--- src/rtl/rv_fetch_pkg.sv ---
// Shared types and constants for the instruction-fetch front end.
package rv_fetch_pkg;

    localparam int INST_W       = 32;
    localparam int FETCH_ADDR_W = 32;

    // Canonical RISC-V no-op (addi x0, x0, 0).
    localparam logic [INST_W-1:0] RV_NOP = 32'h0000_0013;

    // Address the core starts fetching from when the top is not overridden.
    localparam logic [FETCH_ADDR_W-1:0] DEFAULT_RESET_PC = 32'h0000_0000;

    // One fetched instruction together with the address it came from.
    typedef struct packed {
        logic [FETCH_ADDR_W-1:0] pc;
        logic [INST_W-1:0]       inst;
    } fetch_entry_t;

endpackage

--- src/rtl/ifu_fetch_unit_if.sv ---
// Bundles the ROM read port, the redirect input and the decode handshake.
// The master modport is the fetch unit; the slave side is ROM, execute and decode.
interface ifu_fetch_unit_if import rv_fetch_pkg::*; #(
    parameter int ADDR_W = FETCH_ADDR_W
);

    logic              rom_req_o;
    logic [ADDR_W-1:0] rom_addr_o;
    logic [INST_W-1:0] rom_rdata_i;

    logic              redirect_i;
    logic [ADDR_W-1:0] redirect_pc_i;

    logic              inst_valid_o;
    logic [INST_W-1:0] inst_o;
    logic [ADDR_W-1:0] inst_pc_o;
    logic              inst_ready_i;

    modport master (
        output rom_req_o, rom_addr_o, inst_valid_o, inst_o, inst_pc_o,
        input  rom_rdata_i, redirect_i, redirect_pc_i, inst_ready_i
    );

    modport slave (
        input  rom_req_o, rom_addr_o, inst_valid_o, inst_o, inst_pc_o,
        output rom_rdata_i, redirect_i, redirect_pc_i, inst_ready_i
    );

endinterface

--- src/rtl/fetch_fifo.sv ---
// Small synchronous FIFO of fetch entries. A flush empties it at the clock
// edge, but a push in the same cycle still lands as the sole surviving entry.
module fetch_fifo import rv_fetch_pkg::*; #(
    parameter  int DEPTH = 2,
    localparam int PTR_W = $clog2(DEPTH),
    localparam int CNT_W = $clog2(DEPTH + 1)
) (
    input  logic             clk,
    input  logic             rst,
    input  logic             push_i,
    input  logic             pop_i,
    input  logic             flush_i,
    input  fetch_entry_t     data_i,
    output logic             full_o,
    output logic             empty_o,
    output logic [CNT_W-1:0] count_o,
    output fetch_entry_t     head_o
);

    fetch_entry_t     mem [DEPTH];
    logic [PTR_W-1:0] rdPtr_q;
    logic [PTR_W-1:0] wrPtr_q;
    logic [CNT_W-1:0] count_q;
    logic             doPush;
    logic             doPop;
    logic [PTR_W-1:0] writeIdx;

    assign full_o  = (count_q == CNT_W'(DEPTH));
    assign empty_o = (count_q == '0);
    assign count_o = count_q;

    // Push is accepted when there is room, when the head leaves in the same
    // cycle, or when a flush frees everything; pop is ignored when empty.
    assign doPush   = push_i && (flush_i || !full_o || pop_i);
    assign doPop    = pop_i && !empty_o;
    assign writeIdx = flush_i ? '0 : wrPtr_q;

    // Zero the head when empty so decode never sees stale entries.
    assign head_o = empty_o ? '0 : mem[rdPtr_q];

    // Pointer and occupancy bookkeeping; flush restarts both pointers at slot 0.
    always_ff @(posedge clk) begin
        if (rst) begin
            rdPtr_q <= '0;
            wrPtr_q <= '0;
            count_q <= '0;
        end else if (flush_i) begin
            rdPtr_q <= '0;
            wrPtr_q <= doPush ? PTR_W'(1) : '0;
            count_q <= doPush ? CNT_W'(1) : '0;
        end else begin
            if (doPush) begin
                wrPtr_q <= wrPtr_q + PTR_W'(1);
            end
            if (doPop) begin
                rdPtr_q <= rdPtr_q + PTR_W'(1);
            end
            count_q <= count_q + CNT_W'(doPush) - CNT_W'(doPop);
        end
    end

    // Storage write; entries need no reset because empty_o masks the head.
    always_ff @(posedge clk) begin
        if (doPush) begin
            mem[writeIdx] <= data_i;
        end
    end

endmodule

--- src/rtl/ifu_fetch_unit.sv ---
// Instruction-fetch front end: sequential PC generation, credit-based ROM
// issue, one-cycle ROM response capture and redirect handling.
module ifu_fetch_unit import rv_fetch_pkg::*; #(
    parameter int                ADDR_W   = FETCH_ADDR_W,
    parameter logic [ADDR_W-1:0] RESET_PC = ADDR_W'(DEFAULT_RESET_PC),
    parameter int                DEPTH    = 2
) (
    input  logic               clk,
    input  logic               rst,
    ifu_fetch_unit_if.master   bus
);

    localparam int CNT_W = $clog2(DEPTH + 1);

    logic [ADDR_W-1:0] fetchPc_q;
    logic [ADDR_W-1:0] fetchPc_d;
    logic [ADDR_W-1:0] issuePc_q;
    logic              inflight_q;

    logic [ADDR_W-1:0] redirectTarget;
    logic [ADDR_W-1:0] reqAddr;
    logic              issue;
    logic              killResponse;
    logic              push;
    logic              pop;
    logic [CNT_W:0]    occupancy;

    logic              fifoFull;
    logic              fifoEmpty;
    logic [CNT_W-1:0]  fifoCount;
    fetch_entry_t      pushEntry;
    fetch_entry_t      headEntry;

    assign redirectTarget = {bus.redirect_pc_i[ADDR_W-1:2], 2'b00};
    assign reqAddr        = bus.redirect_i ? redirectTarget : fetchPc_q;

    // A redirect discards whatever ROM word is returning this cycle; the
    // request issued alongside the redirect already targets the new stream.
    assign killResponse = bus.redirect_i;
    assign push         = inflight_q && !killResponse;
    assign pop          = !fifoEmpty && bus.inst_ready_i;

    // Credits: every outstanding ROM word has a reserved FIFO slot, so a
    // response is never dropped. The full/no-pop guard restates this for the
    // case where the FIFO alone already holds every slot.
    assign occupancy = (CNT_W+1)'(fifoCount) + (CNT_W+1)'(inflight_q) - (CNT_W+1)'(pop);
    assign issue     = !rst && !(fifoFull && !pop) && (occupancy < (CNT_W+1)'(DEPTH));

    assign bus.rom_req_o  = issue;
    assign bus.rom_addr_o = reqAddr;

    assign pushEntry.pc   = FETCH_ADDR_W'(issuePc_q);
    assign pushEntry.inst = bus.rom_rdata_i;

    assign bus.inst_valid_o = !fifoEmpty;
    assign bus.inst_o       = headEntry.inst;
    assign bus.inst_pc_o    = ADDR_W'(headEntry.pc);

    // Next fetch address: advance past an issued word (wrapping naturally),
    // otherwise remember a redirect target, otherwise hold.
    always_comb begin
        fetchPc_d = fetchPc_q;
        if (issue) begin
            fetchPc_d = reqAddr + ADDR_W'(4);
        end else if (bus.redirect_i) begin
            fetchPc_d = redirectTarget;
        end
    end

    // PC, in-flight flag and issued-address capture for the one-cycle ROM.
    always_ff @(posedge clk) begin
        if (rst) begin
            fetchPc_q  <= RESET_PC;
            inflight_q <= 1'b0;
            issuePc_q  <= '0;
        end else begin
            fetchPc_q  <= fetchPc_d;
            inflight_q <= issue;
            if (issue) begin
                issuePc_q <= reqAddr;
            end
        end
    end

    fetch_fifo #(
        .DEPTH (DEPTH)
    ) u_fifo (
        .clk     (clk),
        .rst     (rst),
        .push_i  (push),
        .pop_i   (pop),
        .flush_i (bus.redirect_i),
        .data_i  (pushEntry),
        .full_o  (fifoFull),
        .empty_o (fifoEmpty),
        .count_o (fifoCount),
        .head_o  (headEntry)
    );

endmodule
--- src/flat_wrapper.sv ---
// flat-port wrapper written by rule: the top's interface ports become plain ports
module ifu_fetch_unit_flat import rv_fetch_pkg::*;
#(
    parameter int                ADDR_W   = FETCH_ADDR_W,
    parameter logic [ADDR_W-1:0] RESET_PC = ADDR_W'(DEFAULT_RESET_PC),
    parameter int                DEPTH    = 2
)
  (clk, rst, bus_rom_req_o, bus_rom_addr_o, bus_inst_valid_o, bus_inst_o, bus_inst_pc_o, bus_rom_rdata_i, bus_redirect_i, bus_redirect_pc_i, bus_inst_ready_i);
  ifu_fetch_unit_if #(.ADDR_W(ADDR_W)) bus_i ();
  input  logic clk;
  input  logic rst;
  output wire logic [$bits(bus_i.rom_req_o)-1:0] bus_rom_req_o;
  output wire logic [$bits(bus_i.rom_addr_o)-1:0] bus_rom_addr_o;
  output wire logic [$bits(bus_i.inst_valid_o)-1:0] bus_inst_valid_o;
  output wire logic [$bits(bus_i.inst_o)-1:0] bus_inst_o;
  output wire logic [$bits(bus_i.inst_pc_o)-1:0] bus_inst_pc_o;
  input wire logic [$bits(bus_i.rom_rdata_i)-1:0] bus_rom_rdata_i;
  input wire logic [$bits(bus_i.redirect_i)-1:0] bus_redirect_i;
  input wire logic [$bits(bus_i.redirect_pc_i)-1:0] bus_redirect_pc_i;
  input wire logic [$bits(bus_i.inst_ready_i)-1:0] bus_inst_ready_i;
  assign bus_rom_req_o = bus_i.rom_req_o;
  assign bus_rom_addr_o = bus_i.rom_addr_o;
  assign bus_inst_valid_o = bus_i.inst_valid_o;
  assign bus_inst_o = bus_i.inst_o;
  assign bus_inst_pc_o = bus_i.inst_pc_o;
  assign bus_i.rom_rdata_i = bus_rom_rdata_i;
  assign bus_i.redirect_i = bus_redirect_i;
  assign bus_i.redirect_pc_i = bus_redirect_pc_i;
  assign bus_i.inst_ready_i = bus_inst_ready_i;
  ifu_fetch_unit #(.ADDR_W(ADDR_W), .RESET_PC(RESET_PC), .DEPTH(DEPTH)) u_core (.clk(clk), .rst(rst), .bus(bus_i));
endmodule
--- config.mk ---
export PLATFORM = asap7
export DESIGN_NAME = ifu_fetch_unit_flat
export DESIGN_NICKNAME = d
export VERILOG_FILES = /design/src/rtl/rv_fetch_pkg.sv /design/src/rtl/ifu_fetch_unit_if.sv /design/src/rtl/fetch_fifo.sv /design/src/rtl/ifu_fetch_unit.sv /design/src/flat_wrapper.sv
export SDC_FILE = /design/constraint.sdc
export NUM_CORES = 1
export LEC_CHECK = 0
export ABC_AREA = 1
export ABC_CLOCK_PERIOD_IN_PS = 625
export BUFFER_PORTS_ARGS = -buffer_cell BUFx4_ASAP7_75t_R
export CAP_MARGIN = 10
export CORE_ASPECT_RATIO = 0.8
export CORE_MARGIN = 1.2
export CORE_UTILIZATION = 45
export CORNER = TC
export DETAILED_ROUTE_END_ITERATION = 7
export PLACE_DENSITY = 0.67
export SYNTH_ARGS = -nofsm -noshare
export SYNTH_HDL_FRONTEND = slang
export SYNTH_SLANG_ARGS = --single-unit
--- constraint.sdc ---
# times in ps, capacitances in fF
create_clock -name clk -period 625 [get_ports clk]
set_clock_uncertainty 20 [all_clocks]
set_input_delay 125 -clock clk [delete_from_list [all_inputs] [get_ports clk]]
set_output_delay 125 -clock clk [all_outputs]
set_load 2 [all_outputs]
--- asap7_excerpts/config.mk ---
# Some lines of asap7/config.mk
# The design's config.mk overrides what is set with ?=.
export DONT_USE_CELLS          = *x1p*_ASAP7* *xp*_ASAP7*
export DONT_USE_CELLS          += SDF* ICG*
export PLACE_DENSITY ?= 0.60
export MIN_ROUTING_LAYER       ?= M2
export MIN_CLK_ROUTING_LAYER   ?= M4
export MAX_ROUTING_LAYER       ?= M7
--- asap7_excerpts/tech.lef ---
# Some lines of asap7/lef/asap7_tech_1x_201209.lef
LAYER M2
  TYPE ROUTING ;
  DIRECTION HORIZONTAL ;
  WIDTH 0.018 ;
  PITCH 0.045 0.036 ;
END M2
LAYER M3
  TYPE ROUTING ;
  DIRECTION VERTICAL ;
  PITCH 0.036 ;
  WIDTH 0.018 ;
END M3
LAYER M4
  TYPE ROUTING ;
  DIRECTION HORIZONTAL ;
  PITCH 0.048 ;
  WIDTH 0.024 ;
END M4
LAYER M5
  TYPE ROUTING ;
  DIRECTION VERTICAL ;
  PITCH 0.048 ;
  WIDTH 0.024 ;
END M5
LAYER M6
  TYPE ROUTING ;
  DIRECTION HORIZONTAL ;
  PITCH 0.064 ;
  WIDTH 0.032 ;
END M6
LAYER M7
  TYPE ROUTING ;
  DIRECTION VERTICAL ;
  PITCH 0.064 ;
  WIDTH 0.032 ;
  TYPE ROUTING ;
  DIRECTION VERTICAL ;
END M7
# Some lines of asap7/lef/asap7sc7p5t_28_R_1x_220121a.lef
SITE asap7sc7p5t
  CLASS CORE ;
  SIZE 0.054 BY 0.270 ;
END asap7sc7p5t
--- asap7_excerpts/setRC.tcl ---
# Some lines of asap7/setRC.tcl
# Resistance in kohm and capacitance in fF, per um of wire. Final timing uses extracted values instead.
set_layer_rc -layer M2 -resistance 4.62311E-02 -capacitance 1.84542E-01
set_layer_rc -layer M3 -resistance 3.63251E-02 -capacitance 1.53955E-01
set_layer_rc -layer M4 -resistance 2.03083E-02 -capacitance 1.89434E-01
set_layer_rc -layer M5 -resistance 1.93005E-02 -capacitance 1.71593E-01
set_layer_rc -layer M6 -resistance 1.18619E-02 -capacitance 1.76146E-01
set_layer_rc -layer M7 -resistance 1.25311E-02 -capacitance 1.47030E-01
set_wire_rc -signal -resistance 3.23151E-02 -capacitance 1.73323E-01
set_wire_rc -clock -resistance 5.13971E-02 -capacitance 1.44549E-01
--- asap7_excerpts/cells.lib ---
/* Excerpt of the cell library that the flow read, with its values unchanged. Cells: for some kinds
   of gate, the type with the most total area after synthesis of run 1. It also covers part of the
   worst setup path after synthesis of run 1. Some of that path's arcs have their delay table, with
   only the index points near the path's slews and loads. Of an arc's conditions, only those that
   set its delay on the path are kept. All files have the units and conditions of the first. Other
   cells, attributes and tables are omitted. */
/* asap7/lib/NLDM/asap7sc7p5t_AO_RVT_TT_nldm_211120.lib.gz */
library (asap7sc7p5t_AO_RVT_TT_nldm_211120) {
  delay_model : table_lookup;
  capacitive_load_unit (1,ff);
  leakage_power_unit : "1pW";
  time_unit : "1ps";
  voltage_unit : "1V";
  nom_temperature : 25;
  nom_voltage : 0.7;
  operating_conditions (PVT_0P7V_25C) {
    process : 1;
    temperature : 25;
    voltage : 0.7;
  }
  cell (AO21x1_ASAP7_75t_R) {
    area : 0.08748;
    leakage_power () {
      value : 121.333;
    }
    pin (Y) {
      direction : output;
      function : "(A1 * A2) + (B)";
    }
    pin (A1) {
      direction : input;
      capacitance : 0.556025;
      rise_capacitance : 0.556025;
      fall_capacitance : 0.547479;
    }
    pin (A2) {
      direction : input;
      capacitance : 0.57002;
      rise_capacitance : 0.57002;
      fall_capacitance : 0.56961;
    }
    pin (B) {
      direction : input;
      capacitance : 0.570737;
      rise_capacitance : 0.56451;
      fall_capacitance : 0.570737;
    }
  }
}
/* asap7/lib/NLDM/asap7sc7p5t_INVBUF_RVT_TT_nldm_220122.lib.gz */
library (asap7sc7p5t_INVBUF_RVT_TT_nldm_211120) {
  lu_table_template (delay_template_7x7_x1) {
    variable_1 : input_net_transition;
    variable_2 : total_output_net_capacitance;
  }
  cell (BUFx3_ASAP7_75t_R) {
    area : 0.08748;
    pin (Y) {
      direction : output;
      function : "A";
      timing () {
        related_pin : "A";
        timing_sense : positive_unate;
        timing_type : combinational;
        cell_fall (delay_template_7x7_x1) {
          index_1 ("5, 10, 20, 40");
          index_2 ("5.76, 11.52");
          values ( \
            "22.6254, 29.2754", \
            "24.3236, 30.9962", \
            "27.9728, 34.4761", \
            "34.4179, 41.1153" \
          );
        }
      }
    }
    pin (A) {
      direction : input;
      capacitance : 0.62959;
      rise_capacitance : 0.62959;
      fall_capacitance : 0.629566;
    }
  }
  cell (BUFx6f_ASAP7_75t_R) {
    area : 0.1458;
    pin (Y) {
      direction : output;
      function : "A";
      timing () {
        related_pin : "A";
        timing_sense : positive_unate;
        timing_type : combinational;
        cell_fall (delay_template_7x7_x1) {
          index_1 ("5, 10, 20, 40");
          index_2 ("5.76, 11.52, 23.04");
          values ( \
            "18.1043, 21.8641, 28.5753", \
            "19.9362, 23.7036, 30.4251", \
            "23.4789, 27.2467, 33.9522", \
            "29.6023, 33.501, 40.2615" \
          );
        }
      }
    }
    pin (A) {
      direction : input;
      capacitance : 1.20287;
      rise_capacitance : 1.20169;
      fall_capacitance : 1.20287;
    }
  }
  cell (INVx1_ASAP7_75t_R) {
    area : 0.04374;
    pin (Y) {
      direction : output;
      function : "!A";
      timing () {
        related_pin : "A";
        timing_sense : negative_unate;
        timing_type : combinational;
        cell_fall (delay_template_7x7_x1) {
          index_1 ("5, 10, 20");
          index_2 ("2.88, 5.76, 11.52");
          values ( \
            "13.0781, 22.4237, 41.1426", \
            "14.8368, 24.1492, 42.761", \
            "18.4017, 27.697, 46.399" \
          );
        }
      }
    }
    pin (A) {
      direction : input;
      capacitance : 0.619928;
      rise_capacitance : 0.619928;
      fall_capacitance : 0.619647;
    }
  }
}
/* asap7/lib/NLDM/asap7sc7p5t_OA_RVT_TT_nldm_211120.lib.gz */
library (asap7sc7p5t_OA_RVT_TT_nldm_211120) {
  lu_table_template (delay_template_7x7_x1) {
    variable_1 : input_net_transition;
    variable_2 : total_output_net_capacitance;
  }
  cell (OA211x2_ASAP7_75t_R) {
    area : 0.11664;
    leakage_power () {
      value : 158.446;
    }
    pin (Y) {
      direction : output;
      function : "(A1 * B * C) + (A2 * B * C)";
    }
    pin (A1) {
      direction : input;
      capacitance : 0.488092;
      rise_capacitance : 0.483123;
      fall_capacitance : 0.488092;
    }
    pin (A2) {
      direction : input;
      capacitance : 0.516908;
      rise_capacitance : 0.516651;
      fall_capacitance : 0.516908;
    }
    pin (B) {
      direction : input;
      capacitance : 0.393812;
      rise_capacitance : 0.393812;
      fall_capacitance : 0.387549;
    }
    pin (C) {
      direction : input;
      capacitance : 0.404454;
      rise_capacitance : 0.404454;
      fall_capacitance : 0.395856;
    }
  }
  cell (OA21x2_ASAP7_75t_R) {
    area : 0.10206;
    pin (Y) {
      direction : output;
      function : "(A1 * B) + (A2 * B)";
      timing () {
        related_pin : "B";
        timing_sense : positive_unate;
        timing_type : combinational;
        when : "(A1 * !A2)";
        cell_rise (delay_template_7x7_x1) {
          index_1 ("10, 20");
          index_2 ("1.44, 2.88");
          values ( \
            "22.9436, 26.6196", \
            "25.2324, 28.9025" \
          );
        }
      }
    }
    pin (A1) {
      direction : input;
      capacitance : 0.554684;
      rise_capacitance : 0.547145;
      fall_capacitance : 0.554684;
    }
    pin (A2) {
      direction : input;
      capacitance : 0.584891;
      rise_capacitance : 0.583924;
      fall_capacitance : 0.584891;
    }
    pin (B) {
      direction : input;
      capacitance : 0.572654;
      rise_capacitance : 0.572654;
      fall_capacitance : 0.565111;
    }
  }
}
/* asap7/lib/NLDM/asap7sc7p5t_SEQ_RVT_TT_nldm_220123.lib */
library (asap7sc7p5t_SEQ_RVT_TT_nldm_220123) {
  cell (DFFHQNx1_ASAP7_75t_R) {
    area : 0.2916;
    leakage_power () {
      value : 229.737;
    }
    pin (QN) {
      direction : output;
      function : "IQN";
    }
    pin (CLK) {
      direction : input;
      capacitance : 0.474736;
      rise_capacitance : 0.474467;
      fall_capacitance : 0.474736;
    }
    pin (D) {
      direction : input;
      capacitance : 0.558822;
      rise_capacitance : 0.558822;
      fall_capacitance : 0.555706;
    }
    ff (IQN,IQNN) {
      clocked_on : "CLK";
      next_state : "!D";
    }
  }
}
/* asap7/lib/NLDM/asap7sc7p5t_SIMPLE_RVT_TT_nldm_211120.lib.gz */
library (asap7sc7p5t_SIMPLE_RVT_TT_nldm_211120) {
  lu_table_template (delay_template_7x7_x1) {
    variable_1 : input_net_transition;
    variable_2 : total_output_net_capacitance;
  }
  cell (NAND2x1_ASAP7_75t_R) {
    area : 0.08748;
    leakage_power () {
      value : 91.2355;
    }
    pin (Y) {
      direction : output;
      function : "(!A) + (!B)";
      timing () {
        related_pin : "A";
        timing_sense : negative_unate;
        timing_type : combinational;
        cell_rise (delay_template_7x7_x1) {
          index_1 ("10, 20, 40");
          index_2 ("0.72, 1.44, 2.88");
          values ( \
            "12.0925, 15.154, 20.9162", \
            "15.7507, 18.7545, 24.5881", \
            "21.3315, 25.3203, 32.1452" \
          );
        }
      }
    }
    pin (A) {
      direction : input;
      capacitance : 0.990183;
      rise_capacitance : 0.990183;
      fall_capacitance : 0.953971;
    }
    pin (B) {
      direction : input;
      capacitance : 0.990331;
      rise_capacitance : 0.988843;
      fall_capacitance : 0.990331;
    }
  }
  cell (NOR2x1_ASAP7_75t_R) {
    area : 0.08748;
    leakage_power () {
      value : 82.0628;
    }
    pin (Y) {
      direction : output;
      function : "(!A * !B)";
    }
    pin (A) {
      direction : input;
      capacitance : 1.00136;
      rise_capacitance : 0.963743;
      fall_capacitance : 1.00136;
    }
    pin (B) {
      direction : input;
      capacitance : 1.01718;
      rise_capacitance : 1.01718;
      fall_capacitance : 1.01471;
    }
  }
}
### Cells and area after synthesis of run 1, for the excerpt's cell types

Cells by type:

| cell type | number | total area (µm²) |
|---|---|---|
| DFFHQNx1 | 198 | 57.737 |
| NOR2x1 | 216 | 18.896 |
| NAND2x1 | 137 | 11.985 |
| AO21x1 | 135 | 11.810 |
| OA211x2 | 66 | 7.698 |
| INVx1 | 132 | 5.774 |
| OA21x2 | 17 | 1.735 |
| BUFx3 | 7 | 0.612 |
| BUFx6f | 3 | 0.437 |
| types not in the excerpt (22) | 247 | 26.725 |
| total | 1158 | 143.409 |

### Worst setup path after synthesis of run 1, arc by arc

No wires, ideal clock.

| launch | value |
|---|---|
| kind | input -> output |
| input arrival | 125.0 ps |

Arc by arc:

| cell type | timing arc | edge in and out | slew at the input (ps) | output load (fF) | cell delay (ps) | output arrival (ps) |
|---|---|---|---|---|---|---|
| BUFx6f | A->Y | fall->fall | 0.0 | 7.47 | 17.4 | 142.4 |
| BUFx6f | A->Y | fall->fall | 13.2 | 9.27 | 23.4 | 165.7 |
| BUFx3 | A->Y | fall->fall | 15.2 | 8.76 | 29.7 | 195.4 |
| BUFx3 | A->Y | fall->fall | 24.0 | 9.28 | 33.3 | 228.7 |
| NAND2x1 | A->Y | fall->rise | 25.3 | 0.57 | 16.6 | 245.2 |
| OA21x2 | B->Y | rise->rise | 16.0 | 1.75 | 25.1 | 270.3 |
| INVx1 | A->Y | rise->fall | 13.9 | 4.65 | 21.9 | 292.3 |

| at the end point | value |
|---|---|
| arrival | 292.3 ps |
| required time | 480.0 ps |
| setup slack | 187.7 ps |

==> flow_summary.ini, run 1 <==
[routing]
drt_wl_total_um = 2780
m3_length_um = 1170
dr.pass1.iters = 4
drtAntennaViolNets = 0
drt-initial-drc-count = 157
routed-wl-m4_um = 196
routed_via_density = 6.79
drc = 0
post_drt_wl_per_cell_um = 1.97
vias = 9546
wl_m2_um = 1330

[clock_network]
ctsResizeCount = 0
cts_hold_buf = 0
postCtsSetupBuffers = 0
clock_latency_ps = 89
cts.clk_slew.worst_paths_ps = 24
htree_levels = 4
tritoncts = built
numCtsBuffers = 17
clockBufferDepth = 2
clockRootBuffer = BUFx4
cts_sinks = 198

[yosys]
yosys_warnings = 1
synth_top_area_cell = DFFHQNx1
synthFlopType = DFFHQNx1
synth.top_cell.area_share_pct = 40.3
synthCells = 1158
synth_fp_nets = 1226
ys_seq_area_share_pct = 40.3
ys_types = 31
async_flop_share_pct = 0
syn_area_um2 = 143
synthTopCellsByArea = DFFHQNx1 (40%), NOR2x1 (13%), NAND2x1 (8.4%)
ys_ff_latch = 198
syn_area_per_cell_um2 = 0.124

[worst_setup_path]
worstPathMaxFanout = 12
reg2regPathDepth = 9
crit_family = simple AND/OR/NAND/NOR gates
r2r_end = u_core.fetchPc_q[25]
cp_slowest_stage_delay_ps = 83
cpMaxStageDelayCell = DFFHQNx1
reg2reg_from = u_core.u_fifo.count_o[0]
cp.depth = 5
critical_path_class = register to output port
crit_top_cell = NAND2x1
crit_path_end_kind = output port
cp_data_arrival_time_ps = 376
critical_path_required_ps = 480
path_buf_inv = 2
crit_start = u_core.u_fifo.count_o[0]
cp-start-kind = register
reg2reg_slack_ps = 193
worstSetupEndpoint = bus_rom_req_o
worstPathCellList = NAND2x1 -> AOI21x1 -> NAND2x1 -> INVx3 -> BUFx4

[place]
placed_cell_area_um2 = 158
numPlacedInstances = 1374
dpl.hpwl_um = 1990
portBuffers = 163
gp_congestion = 0.557
dp_slack_ps = 123

[sta]
hold-worst-slack_ps = 40.2
setup-tns-final_ps = 0
finalCritPeriodShare_pct = 83.4
fmax_mhz = 1920
min_period_ps = 521
max_slew_margin_pct = 21.6
drv_slew = 0
setup_ws_ps = 104
rsz0062_at_grt = no
hold_viol = 0
finalSetupViolCount = 0
worst_pin_slew_ps = 251

[power_and_ir_drop]
p_per_area_nw_per_um2 = 6530
p_total_mw = 1.08
leakage_nw = 144
ir_drop_mv = 2.31

[floorplanning]
num_rows = 58
die_x_um = 22.4
initial_utilization_pct = 46.1
num_io_pins = 166
fp.coreArea_um2 = 311
die_area_um2 = 411
die_h_um = 18.4

[layout]
fin_nets = 1345
mostFrequentLayoutCell = NOR2x1
n_antenna_cell = 0
layout-drive-gt1-share_pct = 26.0
nFillCells = 1682
final_cell_mix = NOR2x1 (216), DFFHQNx1 (197), BUFx4 (164), NAND2x1 (137), AO21x1 (135)
fin_area_um2 = 166
post-route-util_pct = 53.3
fin_cells = 1406
syn2layout_area_growth_pct = 15.6

[global_routing]
gr-total-overflow = 0
grt.total_usage_pct = 8.15
first_global_vias = 8643
grt_max_degree = 85
grt_pass1_wl_um = 4400

[run_status]
status = complete, no violations

[flow_run]
max-cap-violations = 0

[min_path]
hold_path.class = register to register
flip-flops by register name (all words and copies together) (netlist names), named ones only:
signal,cells
u_core.u_fifo.rdPtr_q,1
u_core.inflight_q,1
u_core.u_fifo.wrPtr_q,1
u_core.issuePc_q,32
u_core.fetchPc_q,32
u_core.u_fifo.count_o,2
u_core.u_fifo.mem,128
worst min path at each step:
stage,start,end,slack [ps],cells past startpoint
after floorplan,u_core.u_fifo.rdPtr_q,register,40,1
after global placement,u_core.u_fifo.rdPtr_q,u_core.u_fifo.rdPtr_q,42,1
after detailed placement,u_core.u_fifo.rdPtr_q,u_core.u_fifo.rdPtr_q,43,1
after CTS,bus_rom_rdata_i[19],u_core.u_fifo.mem[1][19],42,2
after global routing,bus_rom_rdata_i[22],u_core.u_fifo.mem[0][22],38,2
final,u_core.issuePc_q[19],u_core.u_fifo.mem[1][51],40,2
synth_stat cells, types with 8 or more instances:
cell type    n
OA211x2     66
AND2x2      20
AND3x1      18
NOR2x1     216
DFFHQNx1   198
BUFx2       61
INVx1      132
AO21x1     135
OAI21x1     46
NAND3x1     11
OA21x2      17
NAND2x2      8
AOI21x1     25
AO32x1      28
NAND2x1    137
final cells by class:
cell class	count	area (um^2)	area share (%)
well taps	116	3.38	2.04
clock inverters	13	3.46	2.08
clock buffers	19	4.01	2.42
repair buffers	176	18.0	10.9
multi-input cells	750	73.2	44.2
inverters	134	5.90	3.56
flip-flops and latches	198	57.8	34.8
routing by layer:
metal / GRT usage (%) / up-vias / share of wire (%)
M6: 0 / 0 / 0
M2: 21.4 / 5055 / 48
M3: 14.0 / 391 / 42
M5: 2.11 / 0 / 3.2
M4: 2.62 / 104 / 7.1
M1: - / 3996 / -
M7: 0 / - / 0
worst min-delay path: stages (launching register included):
cell      delay, ps
DFFHQNx1         49
INVx1            12
AO21x1           22
report_power, final:
group	internal [mW]	switching, mW
logic	0.123	0.106
clock network	0.152	0.163
registers	0.488	0.0499
cell families after synthesis:
logic type             synth area share (%)
AND/OR/NAND/NOR                        28.0
XOR/XNOR                              0.112
buffers and inverters                  8.66
flip-flops                             40.3
AO/OA/AOI/OAI                          23.0
Note: power is estimated with default switching activity, not from simulation.
==> inputs of run 2 (changes only) <==
ABC_CLOCK_PERIOD_IN_PS = 440   (was 625)
PLACE_DENSITY = 0.69   (was 0.67)
clock period = 440 ps   (was 625 ps; I/O delays follow)
==> run 2 against run 1 <==
Worst hold slack got worse by 33 ps. Setup slack got worse by 89 ps. Global-route usage rose by 0.21 points. Critical endpoint is now bus_inst_pc_o[0]. Die area did not move. Flip-flop and latch count did not move. Wire length rose by 2.7%. Sequential power rose by 42%. Via count rose by 3.0%. First-iteration DRC count rose by 3.2%. Power rose by 42%.
==> flow_summary.ini, run 2 (synthesis results as in run 1) <==
[floorplanning]
initial_utilization_pct = 46.1
fp.coreArea_um2 = 311
die_h_um = 18.4
num_io_pins = 166
die_area_um2 = 411
die_x_um = 22.4
num_rows = 58

[routing]
vias = 9831
dr.pass1.iters = 4
drt_wl_total_um = 2850
post_drt_wl_per_cell_um = 1.99
drtAntennaViolNets = 0
drc = 0
routed_via_density = 6.87
drt-initial-drc-count = 162

[worst_setup_path]
worstPathCellList = BUFx3 -> NAND2x1 -> OA211x2 -> BUFx4
cp-start-kind = register
critical_path_class = register to output port
critical_path_required_ps = 332
crit_path_end_kind = output port
path_buf_inv = 2
cp_slowest_stage_delay_ps = 65
worstPathMaxFanout = 42
cpMaxStageDelayCell = DFFHQNx3
crit_family = buffers and inverters
cp_data_arrival_time_ps = 318

[clock_network]
cts.clk_slew.worst_paths_ps = 20
htree_levels = 4
clock_latency_ps = 87
clockRootBuffer = BUFx4
numCtsBuffers = 17
tritoncts = built
cts_sinks = 198
clockBufferDepth = 2

[global_routing]
gr-usage-m2_pct = 21.8
grt_util_m4_pct = 2.94
first_global_vias = 8796
gr-total-overflow = 0
grt_pass1_wl_um = 4500
use_m3_pct = 14.4
grt.total_usage_pct = 8.36
grt_max_degree = 87
top_usage_layer = M2

[layout]
n_antenna_cell = 0
mostFrequentLayoutCell = NOR2x1
fin_cells = 1430
seqCellArea_um2 = 57.8
fin_nets = 1369
nFillCells = 1659
syn2layout_area_growth_pct = 17.4
largest_reg_flops = 128
final_cell_mix = NOR2x1 (216), DFFHQNx1 (195), BUFx4 (164), NAND2x1 (136), AO21x1 (135)
multi_input_area_um2 = 73.3
layout-drive-gt1-share_pct = 27.5
top_regs = u_core.u_fifo.mem: 128 flops, u_core.fetchPc_q: 32 flops, u_core.issuePc_q: 32 flops
top_register = u_core.u_fifo.mem
post-route-util_pct = 54.1

[sta]
worst_pin_slew_ps = 189
fmax_mhz = 2350
finalCritPeriodShare_pct = 96.8
drv_slew = 0
max_slew_margin_pct = 41.0
finalSetupViolCount = 0
setup-tns-final_ps = 0
hold_viol = 0
setup_ws_ps = 14.2
min_period_ps = 426
rsz0062_at_grt = no
hold-worst-slack_ps = 7.70

[power_and_ir_drop]
leakage_nw = 148
p_per_area_nw_per_um2 = 9140
internal_power_mw = 1.07
switching_share_pct = 30.8
ir_drop_mv = 3.78
comb_power_share_pct = 21.7
power.net_switching_mw = 0.474
p_clk_share_pct = 28.7
p_seq_share_pct = 49.6

[min_path]
hold_path.class = primary input to register

[place]
numPlacedInstances = 1395
portBuffers = 163
dp_slack_ps = 2.81
dpl.hpwl_um = 2040
gp_congestion = 0.564

[run_status]
status = complete, no violations

[flow_run]
max-cap-violations = 0
==> run 2: cell types whose count changed in the layout (fill, tap and decap cells not counted), sizes merged <==
cell / delta
BUF: +22
INV: +2
==> run 2: per-stage QoR <==
step | area (um^2) | power [mW]
2_1_floorplan | 143 | 1.05
3_3_place_gp | 161 | 1.11
3_5_place_dp | 161 | 1.12
4_1_cts | 168 | 1.55
5_1_grt | 168 | 1.59
6_report | 168 | 1.54
==> run 2: power by group through the flow <==
stage | clock network, mW | registers [mW] | logic, mW
after floorplan | 0 | 0.779 | 0.273
after global placement | 0 | 0.784 | 0.330
after detailed placement | 0 | 0.785 | 0.333
after CTS | 0.447 | 0.765 | 0.335
after global routing | 0.464 | 0.770 | 0.355
final | 0.442 | 0.764 | 0.334
==> run 2: path summary, 6_finish.rpt <==
path	from	end	slack, ps	cells after the start
worst max register to register	u_core.u_fifo.count_o[1]	u_core.u_fifo.mem[0][62]	89	7
worst min-delay path	bus_rom_rdata_i[20]	u_core.u_fifo.mem[1][20]	8	2
worst min register to register	u_core.u_fifo.rdPtr_q	register	40	1
worst max-delay path	register	bus_inst_pc_o[0]	14	4
==> run 2: repair_timing <==
| item | CTS | global route |
|---|---|---|
| endpoints found under the setup margin | 44 | 45 |
| gates resized for setup | 3 | 3 |
| hold buffers | 0 | 0 |
| setup buffers | 0 | 3 |
| pin swaps | 0 | 1 |
==> run 2: metal layers <==
| metal | wire [um] | up-vias |
|---|---|---|
| M5 | 87 | 2 |
| M4 | 276 | 103 |
| M1 | - | 4044 |
| M6 | 0 | 0 |
| M2 | 1290 | 5222 |
| M7 | 0 | - |
| M3 | 1200 | 460 |
==> run 2: area by class of cell <==
| class | count | share of cell area, % |
|---|---|---|
| multi-input combinational | 750 | 43.5 |
| clock buffer | 17 | 2.00 |
| tap | 116 | 2.01 |
| inverter | 134 | 3.51 |
| sequential | 198 | 34.3 |
| clock inverter | 15 | 2.38 |
| timing repair buffer | 200 | 12.2 |
==> inputs of run 3 (changes only) <==
CELL_PAD_IN_SITES_DETAIL_PLACEMENT = 0   (was not set)
CELL_PAD_IN_SITES_GLOBAL_PLACEMENT = 2   (was not set)
CORE_ASPECT_RATIO = 0.9   (was 0.8)
CORE_UTILIZATION = 34   (was 45)
PLACE_DENSITY = not set   (was 0.69)
PLACE_DENSITY_LB_ADDON = 0.1   (was not set)
==> run 3 against run 2 <==
Wire length is 8.9% higher. Global-route usage shrank 1.2 points. Critical path depth is 1 lower. Largest cell class unchanged. Critical path type unchanged. Power rose by 7.6%. First-iteration DRC count grew 8.6%. Sequential share of layout area shrank 0.24 points. Largest power group unchanged. Non-clock buffer count is 1 higher. Utilization shrank 13 points.
==> flow_summary.ini, run 3 (synthesis results as in run 1) <==
[place]
gp_congestion = 0.541
dp_slack_ps = 10.5
placed_cell_area_um2 = 162
dpl.hpwl_um = 2240
numPlacedInstances = 1424
portBuffers = 163

[sta]
hold-worst-slack_ps = 16.3
rsz0062_at_grt = no
finalCritPeriodShare_pct = 97.1
hold_viol = 0
setup-tns-final_ps = 0
min_period_ps = 427
finalSetupViolCount = 0
drv_slew = 0
max_slew_margin_pct = 55.0
fmax_mhz = 2340
setup_ws_ps = 12.9
worst_pin_slew_ps = 144

[run_status]
status = complete, no violations

[clock_network]
cts_sinks = 198
clockRootBuffer = BUFx8
cts.clk_slew.worst_paths_ps = 15
numCtsBuffers = 17
clock_latency_ps = 83
clockBufferDepth = 2
tritoncts = built
htree_levels = 4
cts_hold_buf = 0

[worst_setup_path]
critical_path_required_ps = 332
reg2reg_from = u_core.u_fifo.count_o[0]
critical_path_class = register to output port
cp-start-kind = register
r2r_end = u_core.u_fifo.mem[0][36]
reg2reg_slack_ps = 104
worstPathMaxFanout = 90
cp_data_arrival_time_ps = 319
reg2regPathDepth = 7
crit_path_end_kind = output port

[layout]
nFillCells = 2170
n_antenna_cell = 0
layout-drive-gt1-share_pct = 27.5
top_regs = u_core.u_fifo.mem: 128 flops, u_core.fetchPc_q: 32 flops, u_core.issuePc_q: 32 flops
largest_reg_flops = 128
post-route-util_pct = 40.9
fin_nets = 1370
fin_area_um2 = 170
syn2layout_area_growth_pct = 18.2
final_cell_mix = NOR2x1 (216), DFFHQNx1 (195), BUFx4 (163), NAND2x1 (136), AO21x1 (135)
top_register = u_core.u_fifo.mem
fin_cells = 1456
mostFrequentLayoutCell = NOR2x1

[min_path]
min_delay_worst_endpoint = u_core.u_fifo.mem[0][12]
hold_path.class = primary input to register
hold_start = bus_rom_rdata_i[12]
hold_depth = 2

[routing]
routed_via_density = 6.55
dr.pass1.iters = 3
vias = 9536
post_drt_wl_per_cell_um = 2.13
drt-initial-drc-count = 176
drc = 0
drtAntennaViolNets = 0
drt_wl_total_um = 3100

[global_routing]
grt_pass1_wl_um = 4810
first_global_vias = 8787
gr-total-overflow = 0
grt.total_usage_pct = 7.18
grt_max_degree = 95

[power_and_ir_drop]
leakage_nw = 152
p_per_area_nw_per_um2 = 9770
ir_drop_mv = 4.73
p_total_mw = 1.66

[floorplanning]
num_rows = 71
num_io_pins = 166
fp.coreArea_um2 = 414
die_x_um = 24.0
die_area_um2 = 526
die_h_um = 21.9
initial_utilization_pct = 34.6

[flow_run]
max-cap-violations = 0
[run 3: worst max-delay path by stage]
stage,startpoint,end,slack [ps],cells past startpoint
floorplan,bus_redirect_i,bus_rom_addr_o[31],77,7
global placement,bus_redirect_i,u_core.fetchPc_q[24],11,12
detailed placement,bus_redirect_i,u_core.fetchPc_q[24],10,12
CTS,u_core.u_fifo.count_o[1],bus_rom_req_o,7,6
global route,register,bus_inst_o[30],6,3
finish,register,bus_inst_o[25],13,3
[run 3: worst max-delay path, stage by stage, from the launching register on]
cell	delay [ps]
DFFHQNx3	69
BUFx8	51
OA211x2	60
BUFx4	29
[run 3: final cells by class]
cell class                 count  area (um^2)  area share (%)
timing repair buffer         201         21.0            12.4
tap                          142         4.14            2.44
multi-input combinational    750         73.3            43.2
inverter                     134         5.90            3.48
clock inverter                 3        0.306           0.181
clock buffer                  28         7.10            4.19
sequential                   198         57.8            34.1
[run 3: layer usage]
layer | vias up | track usage (%) | part of all wire, % | wire [um]
M6 | 0 | 0 | 0 | 0
M2 | 5109 | 17.6 | 47 | 1460
M1 | 4045 | - | - | -
M4 | 96 | 2.77 | 5.8 | 180
M7 | - | 0 | 0 | 0
M5 | 0 | 1.78 | 2.9 | 89
M3 | 286 | 13.1 | 44 | 1380
[run 3: repair_timing]
item	in CTS	in global routing
setup buffers	1	0
setup endpoints to repair	1	32
cloned	0	0
resized for setup	1	3
pin swaps	0	1
[run 3: power by group]
group          leakage [nW]  switching (mW)  internal, mW
Clock                  11.3           0.214         0.339
Combinational          95.3           0.154         0.181
Sequential             45.2          0.0694         0.699
